--- config.mk ---
export PLATFORM = asap7
export DESIGN_NAME = lc3b_fetch_queue
export DESIGN_NICKNAME = d
export VERILOG_FILES = /design/src/rtl/lc3b_fetch_queue.sv
export SDC_FILE = /design/constraint.sdc
export NUM_CORES = 1
export LEC_CHECK = 0
export BUFFER_PORTS_ARGS = -buffer_cell BUFx2_ASAP7_75t_R
export CORE_MARGIN = 1
export CORE_UTILIZATION = 59
export CORNER = TC
export CTS_CLUSTER_DIAMETER = 25
export DETAILED_ROUTE_END_ITERATION = 6
export PLACE_DENSITY = 0.91
export SYNTH_ARGS = -nofsm -noshare
export SYNTH_HDL_FRONTEND = slang
export SYNTH_SLANG_ARGS = --single-unit
--- constraint.sdc ---
# times in ps, capacitances in fF
create_clock -name clk -period 340 [get_ports clk]
set_input_delay 34 -clock clk [delete_from_list [all_inputs] [get_ports clk]]
set_output_delay 34 -clock clk [all_outputs]
set_load 3 [all_outputs]
--- src/rtl/lc3b_fetch_queue.sv ---
// Instruction fetch queue between IF and ID: circular buffer of {pc, ir} pairs
// with head-opcode predecode, whole-queue flush on redirect and optional empty bypass.

package lc3b_fetch_queue_pkg;
   typedef enum logic [3:0] {
      op_br   = 4'h0,
      op_add  = 4'h1,
      op_ldb  = 4'h2,
      op_stb  = 4'h3,
      op_jsr  = 4'h4,
      op_and  = 4'h5,
      op_ldr  = 4'h6,
      op_str  = 4'h7,
      op_rti  = 4'h8,
      op_not  = 4'h9,
      op_ldi  = 4'ha,
      op_sti  = 4'hb,
      op_jmp  = 4'hc,
      op_shf  = 4'hd,
      op_lea  = 4'he,
      op_trap = 4'hf
   } lc3b_opcode;
endpackage

module lc3b_fetch_queue
   import lc3b_fetch_queue_pkg::*;
#(
   parameter int WIDTH  = 16,
   parameter int DEPTH  = 4,
   parameter int BYPASS = 0
) (
   input  logic                     clk,
   input  logic                     rst,
   input  logic                     flush,
   input  logic                     enq_valid,
   output logic                     enq_ready,
   input  logic [WIDTH-1:0]         enq_pc,
   input  logic [WIDTH-1:0]         enq_ir,
   output logic                     deq_valid,
   input  logic                     deq_ready,
   output logic [WIDTH-1:0]         deq_pc,
   output logic [WIDTH-1:0]         deq_ir,
   output lc3b_opcode               deq_opcode,
   output logic [$clog2(DEPTH):0]   count
);

   localparam int AW  = $clog2(DEPTH);
   localparam int CW  = AW + 1;
   localparam bit BYP = (BYPASS != 0);

   logic [WIDTH-1:0] mem_pc [DEPTH];
   logic [WIDTH-1:0] mem_ir [DEPTH];

   logic [AW-1:0] head_q;
   logic [AW-1:0] tail_q;
   logic [CW-1:0] count_q;

   logic empty;
   logic full;
   logic enq_fire;
   logic deq_fire;
   logic pass_fire;
   logic wr_en;
   logic rd_en;

   assign empty = (count_q == '0);
   assign full  = (count_q == CW'(DEPTH));

   // enq_ready depends only on registered state and flush, never on deq_ready
   assign enq_ready = !full && !flush;
   assign deq_valid = !empty || (BYP && enq_valid && !flush);

   assign enq_fire  = enq_valid && enq_ready;
   assign deq_fire  = deq_valid && deq_ready && !flush;

   // An empty-queue bypass hands the entry straight to decode; storage is untouched
   assign pass_fire = BYP && empty && enq_fire && deq_fire;
   assign wr_en     = enq_fire && !pass_fire;
   assign rd_en     = deq_fire && !pass_fire;

   always_comb begin
      deq_pc = '0;
      deq_ir = '0;
      if (!empty) begin
         deq_pc = mem_pc[head_q];
         deq_ir = mem_ir[head_q];
      end else if (BYP) begin
         deq_pc = enq_pc;
         deq_ir = enq_ir;
      end
   end

   assign deq_opcode = lc3b_opcode'(deq_ir[WIDTH-1 -: 4]);
   assign count      = count_q;

   always_ff @(posedge clk or posedge rst) begin
      if (rst) begin
         head_q  <= '0;
         tail_q  <= '0;
         count_q <= '0;
      end else if (flush) begin
         head_q  <= '0;
         tail_q  <= '0;
         count_q <= '0;
      end else begin
         if (wr_en) tail_q <= tail_q + AW'(1);
         if (rd_en) head_q <= head_q + AW'(1);
         case ({wr_en, rd_en})
            2'b10:   count_q <= count_q + CW'(1);
            2'b01:   count_q <= count_q - CW'(1);
            default: count_q <= count_q;
         endcase
      end
   end

   // Storage needs no reset: an entry is only read after it has been written
   always_ff @(posedge clk) begin
      if (wr_en) begin
         mem_pc[tail_q] <= enq_pc;
         mem_ir[tail_q] <= enq_ir;
      end
   end

endmodule
--- asap7_excerpts/config.mk ---
# Some lines of asap7/config.mk
# The design's config.mk overrides what is set with ?=.
export DONT_USE_CELLS          = *x1p*_ASAP7* *xp*_ASAP7*
export DONT_USE_CELLS          += SDF* ICG*
export PLACE_DENSITY ?= 0.60
export MIN_ROUTING_LAYER       ?= M2
export MIN_CLK_ROUTING_LAYER   ?= M4
export MAX_ROUTING_LAYER       ?= M7
--- asap7_excerpts/tech.lef ---
# Some lines of asap7/lef/asap7_tech_1x_201209.lef
LAYER M1
  TYPE ROUTING ;
  DIRECTION VERTICAL ;
  PITCH 0.036 ;
  WIDTH 0.018 ;
END M1
LAYER M2
  TYPE ROUTING ;
  DIRECTION HORIZONTAL ;
  WIDTH 0.018 ;
  PITCH 0.045 0.036 ;
END M2
LAYER M3
  TYPE ROUTING ;
  DIRECTION VERTICAL ;
  PITCH 0.036 ;
  WIDTH 0.018 ;
END M3
LAYER M4
  TYPE ROUTING ;
  DIRECTION HORIZONTAL ;
  PITCH 0.048 ;
  WIDTH 0.024 ;
END M4
LAYER M5
  TYPE ROUTING ;
  DIRECTION VERTICAL ;
  PITCH 0.048 ;
  WIDTH 0.024 ;
END M5
LAYER M6
  TYPE ROUTING ;
  DIRECTION HORIZONTAL ;
  PITCH 0.064 ;
  WIDTH 0.032 ;
END M6
LAYER M7
  TYPE ROUTING ;
  DIRECTION VERTICAL ;
  PITCH 0.064 ;
  WIDTH 0.032 ;
  TYPE ROUTING ;
  DIRECTION VERTICAL ;
END M7
# Some lines of asap7/lef/asap7sc7p5t_28_R_1x_220121a.lef
SITE asap7sc7p5t
  CLASS CORE ;
  SIZE 0.054 BY 0.270 ;
END asap7sc7p5t
--- asap7_excerpts/setRC.tcl ---
# Some lines of asap7/setRC.tcl
# kohm/um and fF/um, for estimates until the routed wires are extracted.
set_layer_rc -layer M2 -resistance 4.62311E-02 -capacitance 1.84542E-01
set_layer_rc -layer M3 -resistance 3.63251E-02 -capacitance 1.53955E-01
set_layer_rc -layer M4 -resistance 2.03083E-02 -capacitance 1.89434E-01
set_layer_rc -layer M5 -resistance 1.93005E-02 -capacitance 1.71593E-01
set_layer_rc -layer M6 -resistance 1.18619E-02 -capacitance 1.76146E-01
set_layer_rc -layer M7 -resistance 1.25311E-02 -capacitance 1.47030E-01
set_wire_rc -signal -resistance 3.23151E-02 -capacitance 1.73323E-01
set_wire_rc -clock -resistance 5.13971E-02 -capacitance 1.44549E-01
--- asap7_excerpts/cells.lib ---
/* An excerpt, not the whole library; the values are those that the flow read. It holds, for a
   selection of cell families, the type with the most total area after synthesis of run 1. It also
   covers part of the worst setup path after synthesis of run 1. Some of that path's arcs have their
   delay table, with only the index points near the path's slews and loads. Further tables are
   examples, with their first few index points only. Units and nominal conditions, the same in each
   file, are given once. Other cells, attributes and tables are omitted. */
/* asap7/lib/NLDM/asap7sc7p5t_AO_RVT_TT_nldm_211120.lib.gz */
library (asap7sc7p5t_AO_RVT_TT_nldm_211120) {
  delay_model : table_lookup;
  capacitive_load_unit (1,ff);
  leakage_power_unit : "1pW";
  time_unit : "1ps";
  voltage_unit : "1V";
  nom_temperature : 25;
  nom_voltage : 0.7;
  operating_conditions (PVT_0P7V_25C) {
    process : 1;
    temperature : 25;
    voltage : 0.7;
  }
  cell (AOI21x1_ASAP7_75t_R) {
    area : 0.11664;
    leakage_power () {
      value : 126.959;
    }
    pin (Y) {
      direction : output;
      function : "(!A1 * !B) + (!A2 * !B)";
    }
    pin (A1) {
      direction : input;
      capacitance : 1.11252;
      rise_capacitance : 1.09883;
      fall_capacitance : 1.11252;
    }
    pin (A2) {
      direction : input;
      capacitance : 0.963289;
      rise_capacitance : 0.963289;
      fall_capacitance : 0.962465;
    }
    pin (B) {
      direction : input;
      capacitance : 1.13437;
      rise_capacitance : 1.13437;
      fall_capacitance : 1.1324;
    }
  }
}
/* asap7/lib/NLDM/asap7sc7p5t_INVBUF_RVT_TT_nldm_220122.lib.gz */
library (asap7sc7p5t_INVBUF_RVT_TT_nldm_211120) {
  lu_table_template (delay_template_7x7_x1) {
    variable_1 : input_net_transition;
    variable_2 : total_output_net_capacitance;
  }
  cell (BUFx2_ASAP7_75t_R) {
    area : 0.0729;
    pin (Y) {
      direction : output;
      function : "A";
      timing () {
        related_pin : "A";
        timing_sense : positive_unate;
        timing_type : combinational;
        cell_fall (delay_template_7x7_x1) {
          index_1 ("5, 10, 20");
          index_2 ("2.88, 5.76");
          values ( \
            "21.5177, 26.7805", \
            "23.2247, 28.4881", \
            "26.8191, 32.0155" \
          );
        }
      }
    }
    pin (A) {
      direction : input;
      capacitance : 0.534279;
      rise_capacitance : 0.534279;
      fall_capacitance : 0.53423;
    }
  }
  cell (INVx1_ASAP7_75t_R) {
    area : 0.04374;
    pin (Y) {
      direction : output;
      function : "!A";
      timing () {
        related_pin : "A";
        timing_sense : negative_unate;
        timing_type : combinational;
        cell_rise (delay_template_7x7_x1) {
          index_1 ("20, 40");
          index_2 ("1.44, 2.88");
          values ( \
            "15.2686, 21.1646", \
            "20.6986, 28.2361" \
          );
        }
      }
    }
    pin (A) {
      direction : input;
      capacitance : 0.619928;
      rise_capacitance : 0.619928;
      fall_capacitance : 0.619647;
    }
  }
}
/* asap7/lib/NLDM/asap7sc7p5t_OA_RVT_TT_nldm_211120.lib.gz */
library (asap7sc7p5t_OA_RVT_TT_nldm_211120) {
  lu_table_template (delay_template_7x7_x1) {
    variable_1 : input_net_transition;
    variable_2 : total_output_net_capacitance;
  }
  cell (OA211x2_ASAP7_75t_R) {
    area : 0.11664;
    leakage_power () {
      value : 158.446;
    }
    pin (Y) {
      direction : output;
      function : "(A1 * B * C) + (A2 * B * C)";
    }
    pin (A1) {
      direction : input;
      capacitance : 0.488092;
      rise_capacitance : 0.483123;
      fall_capacitance : 0.488092;
    }
    pin (A2) {
      direction : input;
      capacitance : 0.516908;
      rise_capacitance : 0.516651;
      fall_capacitance : 0.516908;
    }
    pin (B) {
      direction : input;
      capacitance : 0.393812;
      rise_capacitance : 0.393812;
      fall_capacitance : 0.387549;
    }
    pin (C) {
      direction : input;
      capacitance : 0.404454;
      rise_capacitance : 0.404454;
      fall_capacitance : 0.395856;
    }
  }
  cell (OA21x2_ASAP7_75t_R) {
    area : 0.10206;
    pin (Y) {
      direction : output;
      function : "(A1 * B) + (A2 * B)";
      timing () {
        related_pin : "A2";
        timing_sense : positive_unate;
        timing_type : combinational;
        cell_fall (delay_template_7x7_x1) {
          index_1 ("10, 20, 40");
          index_2 ("1.44, 2.88, 5.76");
          values ( \
            "25.1128, 28.5773, 34.3032", \
            "28.2634, 31.7266, 37.4671", \
            "34.282, 37.7652, 43.53" \
          );
        }
      }
    }
    pin (A1) {
      direction : input;
      capacitance : 0.554684;
      rise_capacitance : 0.547145;
      fall_capacitance : 0.554684;
    }
    pin (A2) {
      direction : input;
      capacitance : 0.584891;
      rise_capacitance : 0.583924;
      fall_capacitance : 0.584891;
    }
    pin (B) {
      direction : input;
      capacitance : 0.572654;
      rise_capacitance : 0.572654;
      fall_capacitance : 0.565111;
    }
  }
}
/* asap7/lib/NLDM/asap7sc7p5t_SEQ_RVT_TT_nldm_220123.lib */
library (asap7sc7p5t_SEQ_RVT_TT_nldm_220123) {
  power_lut_template (passive_power_template_7x1) {
    variable_1 : input_transition_time;
  }
  cell (DFFHQNx1_ASAP7_75t_R) {
    area : 0.2916;
    leakage_power () {
      value : 229.737;
    }
    pin (QN) {
      direction : output;
      function : "IQN";
    }
    pin (CLK) {
      direction : input;
      capacitance : 0.474736;
      rise_capacitance : 0.474467;
      fall_capacitance : 0.474736;
      internal_power () {
        when : "(!D * !QN)";
        fall_power (passive_power_template_7x1) {
          index_1 ("5, 10, 20");
          values ( \
            "0.573837, 0.570405, 0.564506" \
          );
        }
      }
    }
    pin (D) {
      direction : input;
      capacitance : 0.558822;
      rise_capacitance : 0.558822;
      fall_capacitance : 0.555706;
    }
    ff (IQN,IQNN) {
      clocked_on : "CLK";
      next_state : "!D";
    }
  }
}
/* asap7/lib/NLDM/asap7sc7p5t_SIMPLE_RVT_TT_nldm_211120.lib.gz */
library (asap7sc7p5t_SIMPLE_RVT_TT_nldm_211120) {
  lu_table_template (delay_template_7x7_x1) {
    variable_1 : input_net_transition;
    variable_2 : total_output_net_capacitance;
  }
  cell (NAND2x1_ASAP7_75t_R) {
    area : 0.08748;
    pin (Y) {
      direction : output;
      function : "(!A) + (!B)";
      timing () {
        related_pin : "B";
        timing_sense : negative_unate;
        timing_type : combinational;
        cell_fall (delay_template_7x7_x1) {
          index_1 ("20, 40, 80");
          index_2 ("0.72, 1.44, 2.88");
          values ( \
            "10.2158, 13.1088, 17.7457", \
            "12.9037, 16.8992, 23.1671", \
            "15.9811, 21.3879, 30.0204" \
          );
        }
      }
    }
    pin (A) {
      direction : input;
      capacitance : 0.990183;
      rise_capacitance : 0.990183;
      fall_capacitance : 0.953971;
    }
    pin (B) {
      direction : input;
      capacitance : 0.990331;
      rise_capacitance : 0.988843;
      fall_capacitance : 0.990331;
    }
  }
}
; Yosys cells after proc, flatten, opt, wreduce, memory -nomap -nowiden
; Memories as Yosys holds them, arrays and structs flattened.
; Index checks and enable logic that the tools add are counted.
[word_totals]
regBits = 7
ram_bits = 128
out_inout_bits = 41
wordCells = 33
mem_count = 2
[memory_table]
columns = name, depth, width, rd, rd_clocked_by_memory_dff, wr, line_no
row1 = mem_ir, 4, 16, 1, 0, 1, 52  ; logic [WIDTH-1:0] mem_ir [DEPTH];
row2 = mem_pc, 4, 16, 1, 0, 1, 51  ; logic [WIDTH-1:0] mem_pc [DEPTH];
[classes]
add_sub_neg = 4
eq_ne = 3
muxes = 10
reduce_logical = 11
[op_table]
columns = cell, count
row1 = 16-bit two-way mux, 2
row2 = 2-bit two-way mux, 4
row3 = 3-bit one-hot mux with 2 select lines, 1
row4 = 2-bit by 1-bit adder with 2-bit output (second input constant), 2
row5 = 1-bit logical AND, 4
row6 = 2-bit nonzero test, 2
row7 = 3-bit by 1-bit adder with 3-bit output (second input constant), 1
row8 = 3-bit == test (second input constant), 1
row9 = 1-bit logical NOT, 3
row10 = 3-bit logical NOT, 1
row11 = 3-bit two-way mux, 1
row12 = 3-bit nonzero test, 1
row13 = 3-bit by 1-bit subtractor with 3-bit output (second input constant), 1
row14 = 2-bit by 1-bit == test with 1-bit output (second input constant), 1
row15 = 2-bit == test (second input constant), 1
row16 = 1-bit two-way mux, 2

; Depth between registers and ports, before layout
; Gate-level depths: netlist of run 1.
[logic_depth]
depth_word = 7
mapped_depth = 8

; Worst setup path after synthesis of run 1
; No wires, ideal clock.
[synth_timing]
kind = register to output
from = register head_q[0]
to = output port deq_opcode[3]
arrival_time_ps = 245.9
setup_slack_ps = 60.1
stages_incl_launch_ff = 8
n_path_buf = 3
cell_sequence = DFFASRHQNx1 > INVx1 > BUFx2 > BUFx2 > NAND2x1 > OA211x2 > OA21x2 > BUFx2
[synth_between]
elab_chain_cells = 2
[synth_lines]
columns = element, line_no
row1 = start: declaration, 54  ; logic [AW-1:0] head_q;
row2 = start signal: assignment, 107  ; if (rd_en) head_q <= head_q + AW'(1);
row3 = memory read 4 x 16 bit, -
row4 = 16-bit two-way mux, 84  ; if (!empty) begin
row5 = end: declaration, 43  ; output lc3b_opcode deq_opcode,
; No other way between the ends.

; Final worst setup path of run 1
[layout_timing]
from = register head_q[0]
to = output port deq_pc[12]
[layout_between]
elab_chain_cells = 2
[layout_lines]
columns = element, line_no
row1 = memory read 4 x 16 bit, -
row2 = 16-bit two-way mux, 84
row3 = end: declaration, 41  ; output logic [WIDTH-1:0] deq_pc,
; No other way between the ends.

; The excerpt's cells in the synthesized netlist of run 1
[synth_cells_by_type]
columns = cell_type, count, area_um2
row1 = DFFHQNx1, 128, 37.325
row2 = AOI21x1, 66, 7.698
row3 = OA211x2, 66, 7.698
row4 = NAND2x1, 68, 5.949
row5 = OA21x2, 34, 3.470
row6 = BUFx2, 47, 3.426
row7 = INVx1, 72, 3.149
row8 = other types (20), 249, 27.119
row9 = total, 730, 95.834

; Slew, load and delay along the worst setup path after synthesis of run 1
; No wires, ideal clock.
[synth_path_start]
kind = register to output
launch_clock_arrival_ps = 0.0
[synth_arcs]
columns = cell_type, arc, edges, in_slew_ps, output_load_fF, cell_delay_ps, t_out_ps
row1 = DFFASRHQNx1, CLK to QN, rise to fall, 0.0, 0.62, 49.8, 49.8
row2 = INVx1, A to Y, fall to rise, 20.3, 2.14, 18.2, 68.0
row3 = BUFx2, A to Y, rise to rise, 23.3, 5.40, 31.7, 99.7
row4 = BUFx2, A to Y, rise to rise, 27.5, 9.90, 41.9, 141.6
row5 = NAND2x1, B to Y, rise to fall, 46.9, 0.39, 11.5, 153.1
row6 = OA211x2, B to Y, fall to fall, 13.6, 0.58, 35.6, 188.7
row7 = OA21x2, A2 to Y, fall to fall, 12.7, 3.53, 30.7, 219.4
row8 = BUFx2, A to Y, fall to fall, 18.3, 3.00, 26.4, 245.9
[synth_capture]
arrival_time_ps = 245.9
required_time_ps = 306.0
setup_slack_ps = 60.1

==> summary.txt, run 1 <==
Critical path
  – Startpoint Class: register
  – Crit path kind: reg -> out
  – WP data arrival: between 300 and 400 ps
  – Worst EP required: 306 ps
  – Crit Path Max Fanout: 19
  – Worst r2r dst: mem_ir[2][7]
  – Setup slack, reg-to-reg: 43 ps
  – CP endpoint: deq_pc[12]
  – First element of the critical path: head_q[0]
  – Setup crit end kind: primary output
  – Reg2reg start: count[1]
  – FF-to-FF path depth: 6

STA
  – Least-Margin Pin Slew: 138.1 ps
  – Count of final hold-check violations: 0
  – Final setup TNS: -128.3 ps
  – Slew Viols, Final: 0
  – Setup Skew: 5.833 ps
  – Final period util: 1.028
  – Clock period minus worst slack: 349.4 ps
  – Maximum clock rate: 2862 MHz
  – # setup viols final: 30
  – Hold slack: around 2.9 ps
  – Relative slew margins: 0.5683
  – RSZ-0062 raised after global routing: true
  – Final WS setup: -9.401 ps

Floorplanning
  – Die Height: approximately 15 um
  – # rows: 46
  – Die area: 217.4 um2
  – Initial Utilization: 0.6080
  – Die Wd: 14.74 um
  – IO Count: 78
  – Core area: 157.6 um2

Final layout
  – Footprint of the multi-input gates: 45.21 um2
  – Filler cell count: about 600
  – Ant. Diodes: 0
  – Share of cells above drive strength 1: 0.4248
  – Most common cell after layout, fill and taps aside: BUFx2
  – Seq. cell area: 39.98 um2
  – Design Area, Final: around 110 um2
  – Area grow syn2layout: 17.09%
  – Final Instance Count excl. Fillers: 970
  – NumNets Final: ~900
  – Commonest cells after routing, fill and taps aside: 133 x BUFx2, 128 x DFFHQNx1, 80 x AO21x1

Detailed routing
  – Final WL: ~2200 um
  – Residual DRC count: 0
  – WL per Instance: 2.219 um
  – DR pass1 iterations: 4
  – DR vias/cell: 7.716
  – DRT iter0 DRCs: 197
  – Antenna Nets Post-Route: 0
  – Vias: 7,485

Synthesis
  – YS warnings: 1
  – Post-Syn Instances: between 700 and 800
  – Distinct cell type count after synthesis: 27
  – Avg Cell Area, Syn: 0.1313 um2
  – Yosys reg bits: 135
  – Post-synthesis sequential area ratio: 0.4172
  – Mapped Area: 95.83 um2

Clocking
  – Clk slew on worst S/H paths: 14 ps
  – Clk sink count: ~140
  – CTS Buffer Depth: 2
  – Num CTS Buffers: 17
  – Clock root buffer: BUFx4
  – H-tree levels: 4
  – CTS tree: done
  – Worst skew pair latency: 83 ps

Status
  – Status: complete, but fails checks
  – Failing checks: setup timing

Global routing
  – Grt ovf: 0
  – GRT Total Usage: 0.1187
  – Largest net degree at the start of global routing: 55
  – Vias in the first global route: 6,919
  – First-pass GRT wire length: 3286 um

Power
  – Pwr/cell area: 14,380 nW/um2
  – Leakage power: 105.1 nW
  – Flop pwr share: 0.472
  – Sw frac: 0.2720
  – Power Internal: between 0.001 and 0.0015 W
  – Maximum vdd ir drop: between 4 and 5 mV
  – Clock group share of total power: 0.285
  – Combinational Power Share: 0.243
  – Switching pwr: between 0.0004 and 0.0005 W

Placement
  – Pre-CTS setup slack: 47.65 ps
  – Inst Count DP: 858
  – Area after DPL: between 90 and 100 um2
  – IO buf count: 77
  – GP Congestion: 0.5482
  – DP Wirelength: 1198 um

Run
  – Max-cap violation count: 0

Worst hold path
  – Worst Hold Class: in -> async
[logic make-up after synthesis]
family | count (synthesis) | share of synthesized area
AO/OA/AOI/OAI | 298 | 0.3259
AND/OR/NAND/NOR | 152 | 0.1409
other | 1 | 0.0004564
flip-flops | 135 | 0.4172
buffers and inverters | 141 | 0.1106
XOR/XNOR | 3 | 0.005021
[Yosys cell counts]
| cell | count | share of area |
|---|---|---|
| NOR3x1 | 1 | 0.0017 |
| OR3x1 | 3 | 0.0027 |
| AND2x2 | 6 | 0.0055 |
| OAI21x1 | 1 | 0.0012 |
| BUFx12f | 11 | 0.030 |
| INVx2 | 1 | 0.00061 |
| AND3x1 | 66 | 0.060 |
| DFFASRHQNx1 | 7 | 0.028 |
| BUFx6f | 3 | 0.0046 |
| BUFx4f | 1 | 0.0012 |
| OA211x2 | 66 | 0.080 |
| BUFx2 | 47 | 0.036 |
| AO21x2 | 50 | 0.053 |
| AO21x1 | 80 | 0.073 |
| NAND2x1 | 68 | 0.062 |
| OR2x2 | 1 | 0.00091 |
| BUFx3 | 6 | 0.0055 |
| INVx1 | 72 | 0.033 |
| OA21x2 | 34 | 0.036 |
| DFFHQNx1 | 128 | 0.39 |
| NAND3x1 | 1 | 0.0017 |
| AOI22x1 | 1 | 0.0015 |
| TIEHIx1 | 1 | 0.00046 |
| XNOR2x2 | 3 | 0.0050 |
| NOR2x1 | 5 | 0.0046 |
| NAND2x2 | 1 | 0.0015 |
| AOI21x1 | 66 | 0.080 |
[flip-flops by register name, summed over array words and instances, names as in the netlist]
name,count
mem_pc,64
count,3
head_q,2
mem_ir,64
tail_q,2
[power by group through the flow]
stage	clock network (W)	logic (W)	registers (W)
detailed placement	0	0.000354	0.000775
floorplan	0	0.000318	0.000765
CTS	0.000460	0.000375	0.000760
finish	0.000461	0.000392	0.000761
global placement	0	0.000345	0.000771
global route	0.000475	0.000409	0.000767
[metal layers]
| layer | wire, um | track usage | vias to the layer above |
|---|---|---|---|
| M1 | - | - | 2759 |
| M2 | 642 | 0.2601 | 3916 |
| M3 | 1089 | 0.2462 | 710 |
| M4 | 334 | 0.03131 | 100 |
| M5 | 84 | 0.03919 | 0 |
| M6 | 0 | 0 | 0 |
| M7 | 0 | 0 | - |
[through the flow]
| step | total power [W] | util |
|---|---|---|
| CTS | 0.001596 | 0.6984 |
| global placement | 0.001115 | 0.6295 |
| floorplan | 0.001084 | - |
| detailed placement | 0.001129 | 0.6295 |
| global route | 0.001651 | 0.7119 |
| finish | 0.001614 | 0.7119 |
[final cells by class]
class,count,area share
Inverter,73,0.02885
Tie cell,7,0.002729
Clock buffer,31,0.04457
Multi-Input combinational cell,453,0.4029
Timing Repair Buffer,179,0.1407
Tap cell,92,0.02391
Sequential cell,135,0.3563
[critical path: stages, from the launching register on]
cell and delay (ps):
DFFASRHQNx1 64, INVx3 29, BUFx16f 30, NAND2x1 13, OA211x2 37, OA21x2 27
BUFx6f 19
[timing repair]
| item | CTS | global route |
|---|---|---|
| cloned | 1 | 3 |
| hold endpoints to repair | 142 | 3 |
| endpoints found under the setup margin | 36 | 36 |
| setup buffers | 2 | 0 |
| pin swaps | 0 | 0 |
| gates resized for setup | 7 | 41 |
| hold buffers | 72 | 3 |
[worst min-delay path by stage]
stage	slack (ps)	end
finish	3	head_q[1]
global route	0.3	count[0]
global placement	48	count[1]
CTS	1	mem_ir[2][4]
floorplan	28	count[0]
detailed placement	49	count[1]
No activity file was read; power rests on OpenSTA's default activity.
==> inputs of run 2 (changes only) <==
--- a/config.mk
+++ b/config.mk
@@ -11,6 +11,7 @@
 export CORNER = TC
 export CTS_CLUSTER_DIAMETER = 25
 export DETAILED_ROUTE_END_ITERATION = 6
+export GPL_TIMING_DRIVEN = 0
 export PLACE_DENSITY = 0.91
 export SYNTH_ARGS = -nofsm -noshare
 export SYNTH_HDL_FRONTEND = slang
==> run 2 against run 1 <==
Net effect:
- the run still ends with setup timing unresolved
- non-clock buffer count rose by 58
- via count rose by 4.9%
- power increased by 3.4%
- flip-flop and latch count unchanged
- worst hold slack got worse by 0.41 ps
- sequential share of layout area shrank 2.0 points
- clock skew rose by 1.0 ps
- sequential power hardly changed
- design area is 6.0% higher
- critical path depth up 2
- critical endpoint is now deq_opcode[3]
- highest routed layer is now M6
==> summary.txt, run 2 (synthesis gave the netlist of run 1 again) <==
Final layout
  – Share of cells above drive strength 1: 0.4621
  – Area grow syn2layout: 24.11%
  – Ant. Diodes: 0
  – Final Instance Count excl. Fillers: 1,029
  – NumNets Final: 961
  – Most common cell after layout, fill and taps aside: BUFx2
  – Footprint of the multi-input gates: approximately 45 um2
  – Commonest cells after routing, fill and taps aside: 173 x BUFx2, 128 x DFFHQNx1, 80 x AO21x1
  – Seq. cell area: 39.98 um2
  – Filler cell count: 603

STA
  – Maximum clock rate: 2780 MHz
  – Slew Viols, Final: 0
  – Clock period minus worst slack: 359.7 ps
  – Count of final hold-check violations: 0
  – Relative slew margins: 0.7966
  – Least-Margin Pin Slew: 65.07 ps
  – Setup Skew: 6.873 ps
  – Final WS setup: -19.71 ps
  – RSZ-0062 raised after global routing: true
  – Final period util: 1.058
  – # setup viols final: 36

Power
  – Pwr/cell area: 14,030 nW/um2
  – Maximum vdd ir drop: approximately 5 mV
  – Clock group share of total power: 0.296
  – Flop pwr share: 0.455
  – Sw frac: 0.2792
  – Final Power: 0.001669 W
  – Switching pwr: around 0.00047 W
  – Leakage power: 116.2 nW
  – Power Internal: 0.001203 W
  – Combinational Power Share: 0.249

Status
  – Failing checks: setup timing
  – Status: complete, but fails checks

Detailed routing
  – DR pass1 iterations: 4
  – Vias: just under 8,000
  – WL per Instance: 2.276 um
  – Final WL: 2342 um
  – Residual DRC count: 0
  – DRT iter0 DRCs: roughly 150
  – Antenna Nets Post-Route: 0
  – DR vias/cell: 7.631

Global routing
  – First-pass GRT wire length: 3553 um
  – GRT Total Usage: 0.1313
  – Grt ovf: 0
  – Largest net degree at the start of global routing: 17
  – Vias in the first global route: ~7,200

Floorplanning
  – Initial Utilization: 0.6080
  – IO Count: 78
  – Core area: 157.6 um2
  – # rows: 46
  – Die Wd: 14.74 um
  – Die Height: between 10 and 15 um
  – Die area: 217.4 um2

Critical path
  – WP data arrival: 326 ps
  – Crit path kind: reg -> out
  – Critical Path Most Common Cell: BUFx6f
  – Critical Path, Cell by Cell: INVx2 -> BUFx6f -> BUFx12f -> NAND2x1 -> OA211x2 -> OA21x2 -> BUFx3 -> BUFx6f
  – Slowest stage delay, CP: 61 ps
  – Worst Path Buf+Inv: 5
  – Largest delay share family, worst path: buffers and inverters
  – Setup crit end kind: primary output
  – Crit Path Max Fanout: 6
  – Critical path's slowest cell: DFFASRHQNx1
  – Worst EP required: about 310 ps
  – Startpoint Class: register

Clocking
  – Num CTS Buffers: 17
  – Worst skew pair latency: approximately 87 ps
  – H-tree levels: 4
  – Clk slew on worst S/H paths: roughly 16 ps
  – CTS Buffer Depth: 2
  – Clock root buffer: BUFx4
  – CTS tree: done
  – Clk sink count: 135

Placement
  – DP Wirelength: 1511 um
  – IO buf count: 77
  – GP Congestion: 0.5712
  – Pre-CTS setup slack: approximately 28 ps
  – Inst Count DP: 905

Worst hold path
  – Worst Hold Class: in -> reg

Run
  – Max-cap violation count: 0
[run 2: worst register-to-register path: cells and delay by family, from the launching register on]
| kind | cells | stage delay, ps |
|---|---|---|
| buffers and inverters | 3 | 97 |
| AND/OR/NAND/NOR | 2 | 41 |
| AO/OA/AOI/OAI | 2 | 68 |
| flip-flops | 1 | 72 |
[run 2: stage by stage]
stage | instance area (um2) | hold slack [ps] | setup TNS [ps] | util
6_report | 118.9 | 2.480 | -466.4 | 0.7547
5_1_grt | 118.9 | -0.1090 | -858.1 | 0.7547
4_1_cts | 117.4 | 0.1482 | -231.9 | 0.7450
3_5_place_dp | 104.4 | 49.14 | 0 | 0.6624
3_3_place_gp | 104.4 | 47.94 | 0 | 0.6624
2_1_floorplan | 96.10 | 27.58 | 0 | -
[run 2: cell type report]
class / count / area share
clock inverters: 9 / 0.005884
multi-input cells: 453 / 0.3812
flip-flops and latches: 135 / 0.3361
clock buffers: 23 / 0.03947
tie cells: 7 / 0.002574
inverters: 73 / 0.02709
plain buffers: 68 / 0.07097
repair buffers: 169 / 0.1141
well taps: 92 / 0.02255
[run 2: routing by layer]
metal,part of all wire,wire (um),global-route usage
M3,0.51,1192,0.2742
M4,0.14,334,0.03891
M2,0.31,736,0.2843
M5,0.032,74,0.04015
M7,0,0,0
M6,0.0013,3,0
[run 2: power by group through the flow]
stage / logic [W] / registers (W) / clock network (W)
final: 0.000415 / 0.000760 / 0.000494
after global routing: 0.000432 / 0.000766 / 0.000508
after CTS: 0.000404 / 0.000759 / 0.000490
after detailed placement: 0.000376 / 0.000773 / 0
after global placement: 0.000366 / 0.000770 / 0
after floorplan: 0.000318 / 0.000765 / 0
[run 2: path summary, 6_finish.rpt]
| check | cells after the start | from | to | slack (ps) |
|---|---|---|---|---|
| worst max-delay path | 8 | head_q[0] | deq_opcode[3] | -20 |
| worst min-delay path | 4 | enq_pc[10] | mem_pc[2][10] | 2 |
| worst max register to register | 7 | count[1] | mem_pc[2][6] | 48 |
| worst min register to register | 2 | mem_ir[2][6] | mem_ir[2][6] | 65 |
| max in group asynchronous | 6 | rst | tail_q[1] | 298 |
| min in group asynchronous | 6 | rst | count[0] | 18 |
[run 2: timing repair]
action,CTS,global route
setup endpoints to repair,37,36
gates cloned,1,0
endpoints found under the hold margin,142,23
pin swaps,2,2
resized for setup,58,16
setup buffers,5,1
hold buffers,72,13
